**src/rtl/seven_seg_reader.sv**
```systemverilog
// Samples a multiplexed active-low seven-segment display, debounces each digit strobe,
// decodes four digits to BCD and hands them out as a 16-bit frame with valid/ready.
module seven_seg_reader #(
  parameter int STABLE_CNT = 4
) (
  input  logic        clk,
  input  logic        rst_n,
  input  logic [6:0]  seg_in,
  input  logic [3:0]  dig_sel,
  input  logic        out_ready,
  output logic        out_valid,
  output logic [15:0] out_data,
  output logic        err,
  output logic        overrun
);

  typedef enum logic {COLLECT = 1'b0, PRESENT = 1'b1} state_t;

  localparam logic [3:0] CNT_MAX = 4'(STABLE_CNT);

  // Returns {known, nibble}; unknown patterns decode to 4'hE.
  function automatic logic [4:0] decode(input logic [6:0] seg);
    case (seg)
      7'b1000000: decode = 5'b1_0000;
      7'b1111001: decode = 5'b1_0001;
      7'b0100100: decode = 5'b1_0010;
      7'b0110000: decode = 5'b1_0011;
      7'b0011001: decode = 5'b1_0100;
      7'b0010010: decode = 5'b1_0101;
      7'b0000010: decode = 5'b1_0110;
      7'b1111000: decode = 5'b1_0111;
      7'b0000000: decode = 5'b1_1000;
      7'b0010000: decode = 5'b1_1001;
      7'b1111111: decode = 5'b1_1111;
      default:    decode = 5'b0_1110;
    endcase
  endfunction

  function automatic logic one_hot(input logic [3:0] v);
    case (v)
      4'b0001, 4'b0010, 4'b0100, 4'b1000: one_hot = 1'b1;
      default:                            one_hot = 1'b0;
    endcase
  endfunction

  logic [6:0]  seg_meta_r, seg_sync_r;
  logic [3:0]  sel_meta_r, sel_sync_r;
  logic [10:0] prev_r;
  logic [3:0]  cnt_r, cnt_next;
  logic [15:0] collect_r, collect_next;
  logic [3:0]  mask_r, mask_next;
  state_t      state_r, state_next;
  logic        out_valid_r, out_valid_next;
  logic [15:0] out_data_r, out_data_next;
  logic        err_r, err_next;
  logic        overrun_r, overrun_next;

  logic [10:0] sample_s;
  logic        qual_s, same_s, capture_s, mask_clr_s;
  logic [4:0]  dec_s;

  assign sample_s = {sel_sync_r, seg_sync_r};
  assign qual_s   = one_hot(sel_sync_r);
  assign same_s   = (sample_s == prev_r);
  // Capture fires exactly once per dwell: on the step from CNT_MAX-1 to CNT_MAX.
  assign capture_s = qual_s && same_s && (cnt_r == (CNT_MAX - 4'd1));
  assign dec_s     = decode(seg_sync_r);

  // Stability counter, digit collection and capture error flag.
  always_comb begin
    cnt_next     = cnt_r;
    collect_next = collect_r;
    err_next     = 1'b0;
    if (!qual_s) begin
      cnt_next = 4'd0;
    end else if (!same_s) begin
      cnt_next = 4'd1;
    end else if (cnt_r == CNT_MAX) begin
      cnt_next = cnt_r;
    end else begin
      cnt_next = cnt_r + 4'd1;
    end
    for (int k = 0; k < 4; k++) begin
      if (capture_s && sel_sync_r[k]) begin
        collect_next[4*k +: 4] = dec_s[3:0];
      end else begin
        collect_next[4*k +: 4] = collect_r[4*k +: 4];
      end
    end
    if (capture_s && !dec_s[4]) begin
      err_next = 1'b1;
    end else begin
      err_next = 1'b0;
    end
  end

  // Frame FSM: present a completed mask, or drop it when the consumer is still busy.
  always_comb begin
    state_next     = state_r;
    out_valid_next = out_valid_r;
    out_data_next  = out_data_r;
    overrun_next   = 1'b0;
    mask_clr_s     = 1'b0;
    case (state_r)
      COLLECT: begin
        if (mask_r == 4'b1111) begin
          out_data_next  = collect_r;
          out_valid_next = 1'b1;
          mask_clr_s     = 1'b1;
          state_next     = PRESENT;
        end else begin
          state_next = COLLECT;
        end
      end
      PRESENT: begin
        // The handshake wins; a mask completing now is presented from COLLECT next.
        if (out_valid_r && out_ready) begin
          out_valid_next = 1'b0;
          state_next     = COLLECT;
        end else if (mask_r == 4'b1111) begin
          overrun_next = 1'b1;
          mask_clr_s   = 1'b1;
        end else begin
          state_next = PRESENT;
        end
      end
      default: begin
        state_next     = COLLECT;
        out_valid_next = 1'b0;
      end
    endcase
    mask_next = (mask_clr_s ? 4'b0000 : mask_r) | (capture_s ? sel_sync_r : 4'b0000);
  end

  // All state, including the two-flop input synchronizers.
  always_ff @(posedge clk or negedge rst_n) begin
    if (!rst_n) begin
      seg_meta_r  <= 7'd0;
      seg_sync_r  <= 7'd0;
      sel_meta_r  <= 4'd0;
      sel_sync_r  <= 4'd0;
      prev_r      <= 11'd0;
      cnt_r       <= 4'd0;
      collect_r   <= 16'h0000;
      mask_r      <= 4'b0000;
      state_r     <= COLLECT;
      out_valid_r <= 1'b0;
      out_data_r  <= 16'h0000;
      err_r       <= 1'b0;
      overrun_r   <= 1'b0;
    end else begin
      seg_meta_r  <= seg_in;
      seg_sync_r  <= seg_meta_r;
      sel_meta_r  <= dig_sel;
      sel_sync_r  <= sel_meta_r;
      prev_r      <= sample_s;
      cnt_r       <= cnt_next;
      collect_r   <= collect_next;
      mask_r      <= mask_next;
      state_r     <= state_next;
      out_valid_r <= out_valid_next;
      out_data_r  <= out_data_next;
      err_r       <= err_next;
      overrun_r   <= overrun_next;
    end
  end

  assign out_valid = out_valid_r;
  assign out_data  = out_data_r;
  assign err       = err_r;
  assign overrun   = overrun_r;

endmodule

```
**config.mk**
```make
export PLATFORM = ihp-sg13g2
export DESIGN_NAME = seven_seg_reader
export DESIGN_NICKNAME = d
export VERILOG_FILES = /design/src/rtl/seven_seg_reader.sv
export SDC_FILE = /design/constraint.sdc
export NUM_CORES = 1
export LEC_CHECK = 0
export BUFFER_PORTS_ARGS = -buffer_cell sg13g2_buf_2
export CAP_MARGIN = 20
export CORE_UTILIZATION = 35
export CTS_CLUSTER_DIAMETER = 40
export DETAILED_ROUTE_END_ITERATION = 7
export HOLD_SLACK_MARGIN = 0.12
export PLACE_DENSITY = 0.63
export SLEW_MARGIN = 30
export SYNTH_ARGS = -nofsm -noshare
export SYNTH_HDL_FRONTEND = slang
export SYNTH_SLANG_ARGS = --single-unit
```
**constraint.sdc**
```tcl
create_clock -name clk -period 1.9 [get_ports clk]
set_input_delay 0.285 -clock clk [delete_from_list [all_inputs] [get_ports clk]]
set_output_delay 0.285 -clock clk [all_outputs]
set_load 0.01 [all_outputs]
```
* Word-level counts from Yosys, hierarchy flattened *
Cells that the tools add are included.

operators by class
  bitwise logic cells = 2
  reductions and logical operators = 13
  add/sub/neg operators = 1
  multiplexer cells = 17
  eq/ne operators = 21

operators by type and width
  kind                   number
  $pmux W5 S11           1
  $eq A7 B7 Y1 const B   4
  $eq A7 B5 Y1 const B   3
  $mux W4                5
  $eq A7 B6 Y1 const B   2
  $eq A11 B11 Y1         1
  $eq A4 B2 Y1 const B   2
  $eq A4 B3 Y1 const B   2
  $eq A4 B4 Y1 const B   2
  $logic_and A1 B1 Y1    8
  $mux W1                8
  $eq A7 B2 Y1 const B   1
  $logic_not A7 Y1       1
  $pmux W1 S2            3
  $add A4 B1 Y4 const B  1
  $eq A4 B1 Y1 const B   1
  $or A4 B4 Y4           1
  $reduce_and A2 Y1      2
  $reduce_or A4 Y1       1
  $ne A3 B3 Y1 const B   1
  $ne A2 B1 Y1 const B   1
  $ne A2 B2 Y1 const B   1
  $logic_not A1 Y1       1
  $not A1 Y1             1

storage, ports and cells
  word-level logic and storage cells = 70
  input port bits = 14
  register bits = 77

* Depth between registers and ports, before layout *
Gate-level depths: netlist of run 1.

  depth in word-level cells = 7
  gate-level depth with buffers = 7
  depth with buffers taken out = 6

* Worst setup path before layout of run 1 *
Ideal clock, no wire load.

  kind = register -> register
  from = register seg_sync_r[0]
  to = register collect_r[0]
  setup slack = 0.665 ns
  period minus slack after synthesis = 1.235 ns
  stages on the path, launching flop included = 7
  buffers on the path = 0
  arrival time = 1.117 ns
  required time = 1.782 ns
  cells stage by stage = dfrbpq_1 xor2_1 nor4_2 nand2_2 nor4_2 nand2_2 mux2_1

between the ends
  longest elaborated chain between the ends = 4

ends and longest elaborated chain
  what                                                                  line  source
  from (decl)                                                           46    logic [6:0] seg_meta_r, seg_sync_r;
  from (signal assigned)                                                153   seg_sync_r <= seg_meta_r;
  parallel branches: the longest is 4 deep, another holds $pmux W5 S11  -
  to (signal assigned)                                                  158   collect_r <= collect_next;
  to (decl)                                                             50    logic [15:0] collect_r, collect_next;

Parallel ways; which one is timed is not known.
A chain may end at the register's enable or synchronous reset.

* Final worst setup path of run 1 *
  from = register seg_sync_r[1]
  to = register collect_r[9]

Same word-level chain as after synthesis.

==> results of run 1 <==
[power breakdown]
| group | total, mW | internal (mW) | switching, mW |
|---|---|---|---|
| clock | 1.03 | 0.638 | 0.396 |
| sequential | 2.24 | 2.22 | 0.0240 |
| combinational | 0.109 | 0.0517 | 0.0569 |
[state kept, by name, summed over array words and instances, names as in the netlist]
name and count:
state_r 1, prev_r 11, err 1, seg_meta_r 7, sel_sync_r 4, cnt_r 4, sel_meta_r 4, mask_r 4
seg_sync_r 7, overrun 1, out_data 16, collect_r 16, out_valid 1
[cell usage in the layout (no fill, tap or decap), types with 5 or more instances in the layout]
cell | Yosys | routed
dfrbpq_1 | 77 | 77
mux2_1 | 33 | 33
buf_2 | 1 | 33
nand2_1 | 17 | 17
buf_8 | 0 | 16
buf_1 | 1 | 16
xor2_1 | 12 | 12
dlygate4sd3_1 | 0 | 11
nor2_1 | 10 | 10
nand3_1 | 8 | 8
inv_1 | 5 | 8
o21ai_1 | 6 | 6
nand2_2 | 5 | 5
nor3_1 | 5 | 5
a21oi_1 | 5 | 5
[through the flow]
step | worst slack, ns | util (%) | instances | hold WS, ns
floorplan | 0.665 | - | 213 | 0.184
global placement | 0.482 | 38.5 | 259 | 0.184
detailed placement | 0.476 | 38.5 | 259 | 0.184
CTS | 0.456 | 42.4 | 290 | 0.157
global route | 0.299 | 42.4 | 290 | 0.152
finish | 0.462 | 42.4 | 290 | 0.165
[path summary, 6_finish.rpt]
check	startpoint	to	slack (ns)	cells after the start
max	seg_sync_r[1]	collect_r[9]	0.46	7
min	out_ready	out_valid	0.16	3
max reg2reg	seg_sync_r[1]	collect_r[9]	0.46	7
min reg2reg	seg_meta_r[2]	seg_sync_r[2]	0.19	0
max in group asynchronous	rst_n	seg_meta_r[3]	1.15	4
min in group asynchronous	rst_n	sel_meta_r[1]	0.18	1
[cell usage after synthesis (2+ instances only)]
cell type and count:
nand2_1 17, a21oi_1 5, mux2_1 33, nor3_1 5
xor2_1 12, dfrbpq_1 77, nor2b_1 2, nor2_1 10
xnor2_1 4, nand2_2 5, nor4_2 3, inv_1 5
nand2b_1 4, nand4_1 2, nand3_1 8, a22oi_1 2
or2_1 3, nand3b_1 2, o21ai_1 6
[layer usage]
layer / vias up / part of all wire, % / GRT usage [%]
Metal3: 4 / 47 / 7.10
Metal1: 952 / - / -
Metal5: - / 0 / 0
Metal2: 748 / 52 / 9.50
Metal4: 0 / 0.35 / 0
[critical path: cells and delay by family (launching register included)]
| family | cells | cell delay [ns] |
|---|---|---|
| DFF | 1 | 0.19 |
| buffers and inverters | 1 | 0.14 |
| and+or+nand+nor | 4 | 0.66 |
| muxes | 1 | 0.17 |
| AOI/OAI and AO/OA | 1 | 0.16 |
[cell type report]
type                       instances  area (sq um)
clock buffer                      17           392
inverter                           5          27.2
clock inverter                     3          16.3
fill                             876          8650
multi-input combinational        128          1580
sequential                        77          3770
timing repair buffer              60           595
[kinds of logic (layout without fill, tap and decap cells)]
group / Yosys count / after routing
buffers and inverters: 8 / 85
and+or+nand+nor: 66 / 66
AOI/OAI and AO/OA: 13 / 13
DFF: 77 / 77
xor gates and xnor gates: 16 / 16
muxes: 33 / 33
==> impl_metrics.csv, run 1 <==
group,metric,value,unit
cells_and_area,fin_area,6380,sq um
global_routing,grt_max_degree,17,
global_routing,antenna_found_initial,0,
logic_synthesis,synth_area,5440,sq um
critical_path,crit_path_end_kind,"flip-flop",
power_and_ir_drop,p_total,3.39,mW
die,die_w,160,microns
logic_synthesis,synthMuxAreaShare,11.0,%
logic_synthesis,synth_compound_area_share,2.23,%
logic_synthesis,yosysTopAreaCellShare,69.3,%
clocking,path_clk_slew,0.03,ns
detailed_routing,drc,0,
place,place.gp.congestion,0.466,
die,n_tap_cell,0,
clocking,h-tree-depth,4,
logic_synthesis,avgSynthCellArea,25.5,sq um
logic_synthesis,yosysSeqAreaShare,69.3,%
timing,min_period,1.44,ns
global_routing,grt_remaining_overflow,0,
run_status,status,"complete, but fails checks",
cells_and_area,drive_above_1_share,20.0,%
detailed_routing,wl,7120,microns
critical_path,cp_max_fo,7,
cells_and_area,area_growth,17.3,%
global_routing,grt_usage,4.08,%
job,maxCapViolations,0,
timing,finClkSkew,0.00841,ns
clocking,cts_buffers,17,
critical_path,path_cells,"buf_1 > nand2b_1 > nor3_1 > a21oi_1 > nand4_1 > nand3b_1 > mux2_1",
detailed_routing,wl_metal2,3730,microns
critical_path,worstSetupStartpointType,"flip-flop",
detailed_routing,dr.pass1.iters,4,
logic_synthesis,yosysWarnings,1,
place,dpl_cell_area,5800,sq um
logic_synthesis,synth_top_flop_cell,"dfrbpq_1",
critical_path,max_stage_delay,0.22,ns
clocking,cts-root-buf,"buf_4",
logic_synthesis,synthesis.nets,227,
timing,fin_setup_tns,0,ns
die,die_height,160,microns
logic_synthesis,synthSimpleGateAreaFrac,11.5,%
detailed_routing,wl_per_cell,24.5,microns
power_and_ir_drop,leakage,581,nW
logic_synthesis,synth_cells,213,
critical_path,critPathKind,"reg2reg",
timing,slew_violations,0,
logic_synthesis,ys_ff_latch,77,
power_and_ir_drop,p_per_area,530,nW/um^2
logic_synthesis,synth_xor_area_share,4.27,%
timing,hold_viol,0,
logic_synthesis,ys_types,27,
timing,drv_fanout,1,
die,rows,32,
logic_synthesis,synth_comb_area_leader,"simple AND/OR/NAND/NOR gates",
die,coreArea,15000,sq um
run_status,violations,"fanout limit",
global_routing,grt_pass1_wl,11600,microns
cells_and_area,diodes,0,
global_routing,grt_pass1_vias,1842,
detailed_routing,route.metal3.wl,3360,microns
critical_path,critPathArrivalTime,1.65,ns
timing,setup_viol,0,
logic_synthesis,synth_largest_area_cell,"dfrbpq_1",
place,hpwl,5140,microns
timing,rsz0062_at_grt,"false",
detailed_routing,vias,1704,
detailed_routing,viasPerCell,5.88,
clocking,postCtsHoldBufs,11,
critical_path,crit_slowest_cell,"nand3b_1",
die,num_io_pins,33,
clocking,clk_latency,0.33,ns
clocking,cts_buffer_depth,2,
power_and_ir_drop,peakVddDrop,9.75,mV
clocking,cts_resized,0,
cells_and_area,fin_nets,303,
timing,max_freq,696,MHz
detailed_routing,ant_nets,0,
clocking,cts.sinks,77,
die,initial_core_util,36.2,%
detailed_routing,wl_metal4,25,microns
timing,worstMarginPinSlew,0.401,ns
logic_synthesis,netlist_top_cells_area,"dfrbpq_1, mux2_1, xor2_1",
clocking,cts_tree,"done",
place,port_buffers,32,
worst_hold_path,hold_class,"in2reg",
clocking,postCtsSetupRepairBufs,0,
timing,period_share,75.7,%
critical_path,worst_ep_required_time,2.11,ns
die,die_area,25500,sq um
detailed_routing,drtIter0Drc,43,
timing,slew_headroom,84.0,%
(Power assumes the default switching activity.)
==> run 2: changes to the inputs <==
--- a/config.mk
+++ b/config.mk
@@ -11,7 +11,7 @@
 export CTS_CLUSTER_DIAMETER = 40
 export DETAILED_ROUTE_END_ITERATION = 7
 export HOLD_SLACK_MARGIN = 0.12
-export PLACE_DENSITY = 0.63
+export PLACE_DENSITY = 0.65
 export SLEW_MARGIN = 30
 export SYNTH_ARGS = -nofsm -noshare
 export SYNTH_HDL_FRONTEND = slang
==> constraint.sdc (replaced) <==
create_clock -name clk -period 1.17 [get_ports clk]
set_input_delay 0.1755 -clock clk [delete_from_list [all_inputs] [get_ports clk]]
set_output_delay 0.1755 -clock clk [all_outputs]
set_load 0.01 [all_outputs]
==> run 2 against run 1 <==
  * Critical endpoint is now collect_r[7]
  * Clock skew shrank 0.0041 ns
  * Highest routed layer unchanged
  * Final area grew 11%
  * Register-to-register slack lost 0.51 ns
  * The run ends with fanout limit, setup timing unresolved
  * Critical path type unchanged
  * Wire length grew 7.6%
  * Largest cell class unchanged
  * First-iteration DRC count grew 84%
  * Via count grew 12%
==> impl_metrics.csv, run 2 (same netlist as run 1, synthesis figures left out) <==
group,metric,value,unit
timing,slew_violations,0,
cells_and_area,multi_input_area,1640,sq um
critical_path,critPathArrivalTime,1.43,ns
die,die_w,160,microns
job,maxCapViolations,0,
global_routing,grt_max_degree,17,
place,place.gp.congestion,0.469,
critical_path,cp_max_fo,5,
die,num_io_pins,33,
critical_path,crit_path_end_kind,"flip-flop",
cells_and_area,fin_nets,355,
critical_path,critPathKind,"reg2reg",
power_and_ir_drop,p_comb_share,4.0,%
timing,rsz0062_at_grt,"true",
clocking,cts_tree,"done",
detailed_routing,dr.pass1.iters,4,
cells_and_area,layout_commonest_cell,"dfrbpq_1",
place,port_buffers,32,
timing,min_period,1.22,ns
run_status,status,"complete, but fails checks",
timing,finClkSkew,0.00429,ns
global_routing,grt_pass1_wl,12500,microns
worst_hold_path,whs_path_depth,0,
place,hpwl,5510,microns
detailed_routing,drtIter0Drc,79,
cells_and_area,final_cell_mix,"dfrbpq_1, buf_1, buf_2, mux2_1, buf_8",
clocking,cts_buffer_depth,2,
timing,setup_ws,-0.0473,ns
global_routing,grt_usage,4.37,%
timing,worstMarginPinSlew,0.205,ns
power_and_ir_drop,sequentialPowerShare,63.7,%
global_routing,grt_pass1_vias,2047,
timing,slew_headroom,91.8,%
cells_and_area,fillers,844,
critical_path,worstSetupStartpointType,"flip-flop",
clocking,cts.sinks,77,
detailed_routing,ant_nets,0,
power_and_ir_drop,leakage,548,nW
clocking,h-tree-depth,4,
critical_path,crit_slowest_cell,"dfrbpq_2",
detailed_routing,wl,7660,microns
power_and_ir_drop,power.share.switching,14.7,%
die,die_area,25500,sq um
clocking,cts-root-buf,"buf_4",
place,dpl_cell_area,6170,sq um
die,rows,32,
clocking,cts_buffers,17,
cells_and_area,register_area,3790,sq um
cells_and_area,fin_area,7070,sq um
run_status,violations,"fanout limit, setup timing",
detailed_routing,wl_per_cell,21.6,microns
cells_and_area,drive_above_1_share,28.8,%
cells_and_area,area_growth,30.0,%
power_and_ir_drop,peakVddDrop,10.1,mV
die,n_tap_cell,0,
power_and_ir_drop,p_switching,0.841,mW
critical_path,path_common_cell,"mux2_1",
cells_and_area,diodes,0,
worst_hold_path,hold_class,"reg2reg",
timing,hold_viol,0,
detailed_routing,wl_metal4,124,microns
timing,setup_viol,19,
power_and_ir_drop,p_per_area,810,nW/um^2
timing,period_share,104,%
detailed_routing,viasPerCell,5.41,
global_routing,antenna_found_initial,0,
detailed_routing,drc,0,
clocking,clk_latency,0.33,ns
timing,max_freq,822,MHz
die,initial_core_util,36.2,%
critical_path,worst_ep_required_time,1.38,ns
global_routing,grt_remaining_overflow,0,
critical_path,path_cells,"xor2_1 > mux2_1 > a22oi_1 > nor4_2 > buf_2 > nand2_2 > mux2_1",
timing,whs,0.193,ns
power_and_ir_drop,p_int,4.88,mW
critical_path,r2r_setup_slack,-0.05,ns
detailed_routing,route.metal3.wl,3260,microns
timing,drv_fanout,1,
critical_path,max_stage_delay,0.21,ns
die,coreArea,15000,sq um
critical_path,reg2reg_depth,7,
cells_and_area,final_cells,354,
detailed_routing,vias,1916,
die,die_height,160,microns
clocking,path_clk_slew,0.03,ns
place,dp_cells,299,
detailed_routing,wl_metal2,4270,microns
power_and_ir_drop,clkPwrFrac,32.3,%
==> run 2: changes by cell type in the layout (fill, tap and decap cells not counted), sizes merged <==
cell | previous run | this run
dlygate4sd3 | 11 | 13
buf | 66 | 128
==> run 2: stage by stage <==
step	power, mW	setup TNS, ns	setup WS, ns	utilization [%]
2_1_floorplan	3.75	-0.0515	-0.00322	-
3_3_place_gp	3.86	-0.375	-0.0272	41.0
3_5_place_dp	3.86	-0.636	-0.0492	41.0
4_1_cts	5.75	-0.590	-0.0602	46.4
5_1_grt	5.91	-2.43	-0.136	47.0
6_report	5.73	-0.530	-0.0473	47.0
==> run 2: power groups by stage <==
stage / logic (mW) / registers, mW / clock network, mW
6_report: 0.231 / 3.65 / 1.85
5_1_grt: 0.258 / 3.65 / 2.00
4_1_cts: 0.223 / 3.64 / 1.88
3_5_place_dp: 0.189 / 3.67 / 0
3_3_place_gp: 0.186 / 3.67 / 0
2_1_floorplan: 0.0778 / 3.68 / 0
==> run 2: worst max-delay path, delay by kind of cell, from the launching register on <==
| family | cells | cell delay, ns |
|---|---|---|
| flip-flops | 1 | 0.21 |
| buffers and inverters | 1 | 0.13 |
| XOR/XNOR | 1 | 0.11 |
| AND/OR/NAND/NOR | 2 | 0.28 |
| AO/OA/AOI/OAI | 1 | 0.10 |
| multiplexers | 2 | 0.27 |
==> run 2: what timing repair did <==
item	in CTS	in global routing
hold endpoints to repair	18	0
pin swaps	4	12
endpoints found under the setup margin	20	24
resized for setup	10	15
setup buffers	4	6
hold buffers	13	0
==> run 2: final timing paths <==
kind                               start       endpoint
min in group asynchronous          rst_n  sel_sync_r[2]
setup / recovery           sel_sync_r[1]   collect_r[7]
max in group asynchronous          rst_n  collect_r[11]
hold reg to reg            sel_meta_r[0]  sel_sync_r[0]
setup reg to reg           sel_sync_r[1]   collect_r[7]
hold / removal             sel_meta_r[0]  sel_sync_r[0]
==> run 2: layout make-up <==
cell class,instances,share of cell area [%]
repair buffers,112,15.8
inverters,5,0.385
clock buffers,29,6.77
multi-input cells,128,23.2
flip-flops and latches,77,53.6
clock inverters,3,0.231
==> run 2: per-layer routing <==
metal / part of all wire [%] / up-vias / GRT usage, %
Metal1: - / 1069 / -
Metal3: 43 / 21 / 6.85
Metal4: 1.6 / 0 / 0
Metal5: 0 / - / 0
Metal2: 56 / 826 / 11.1
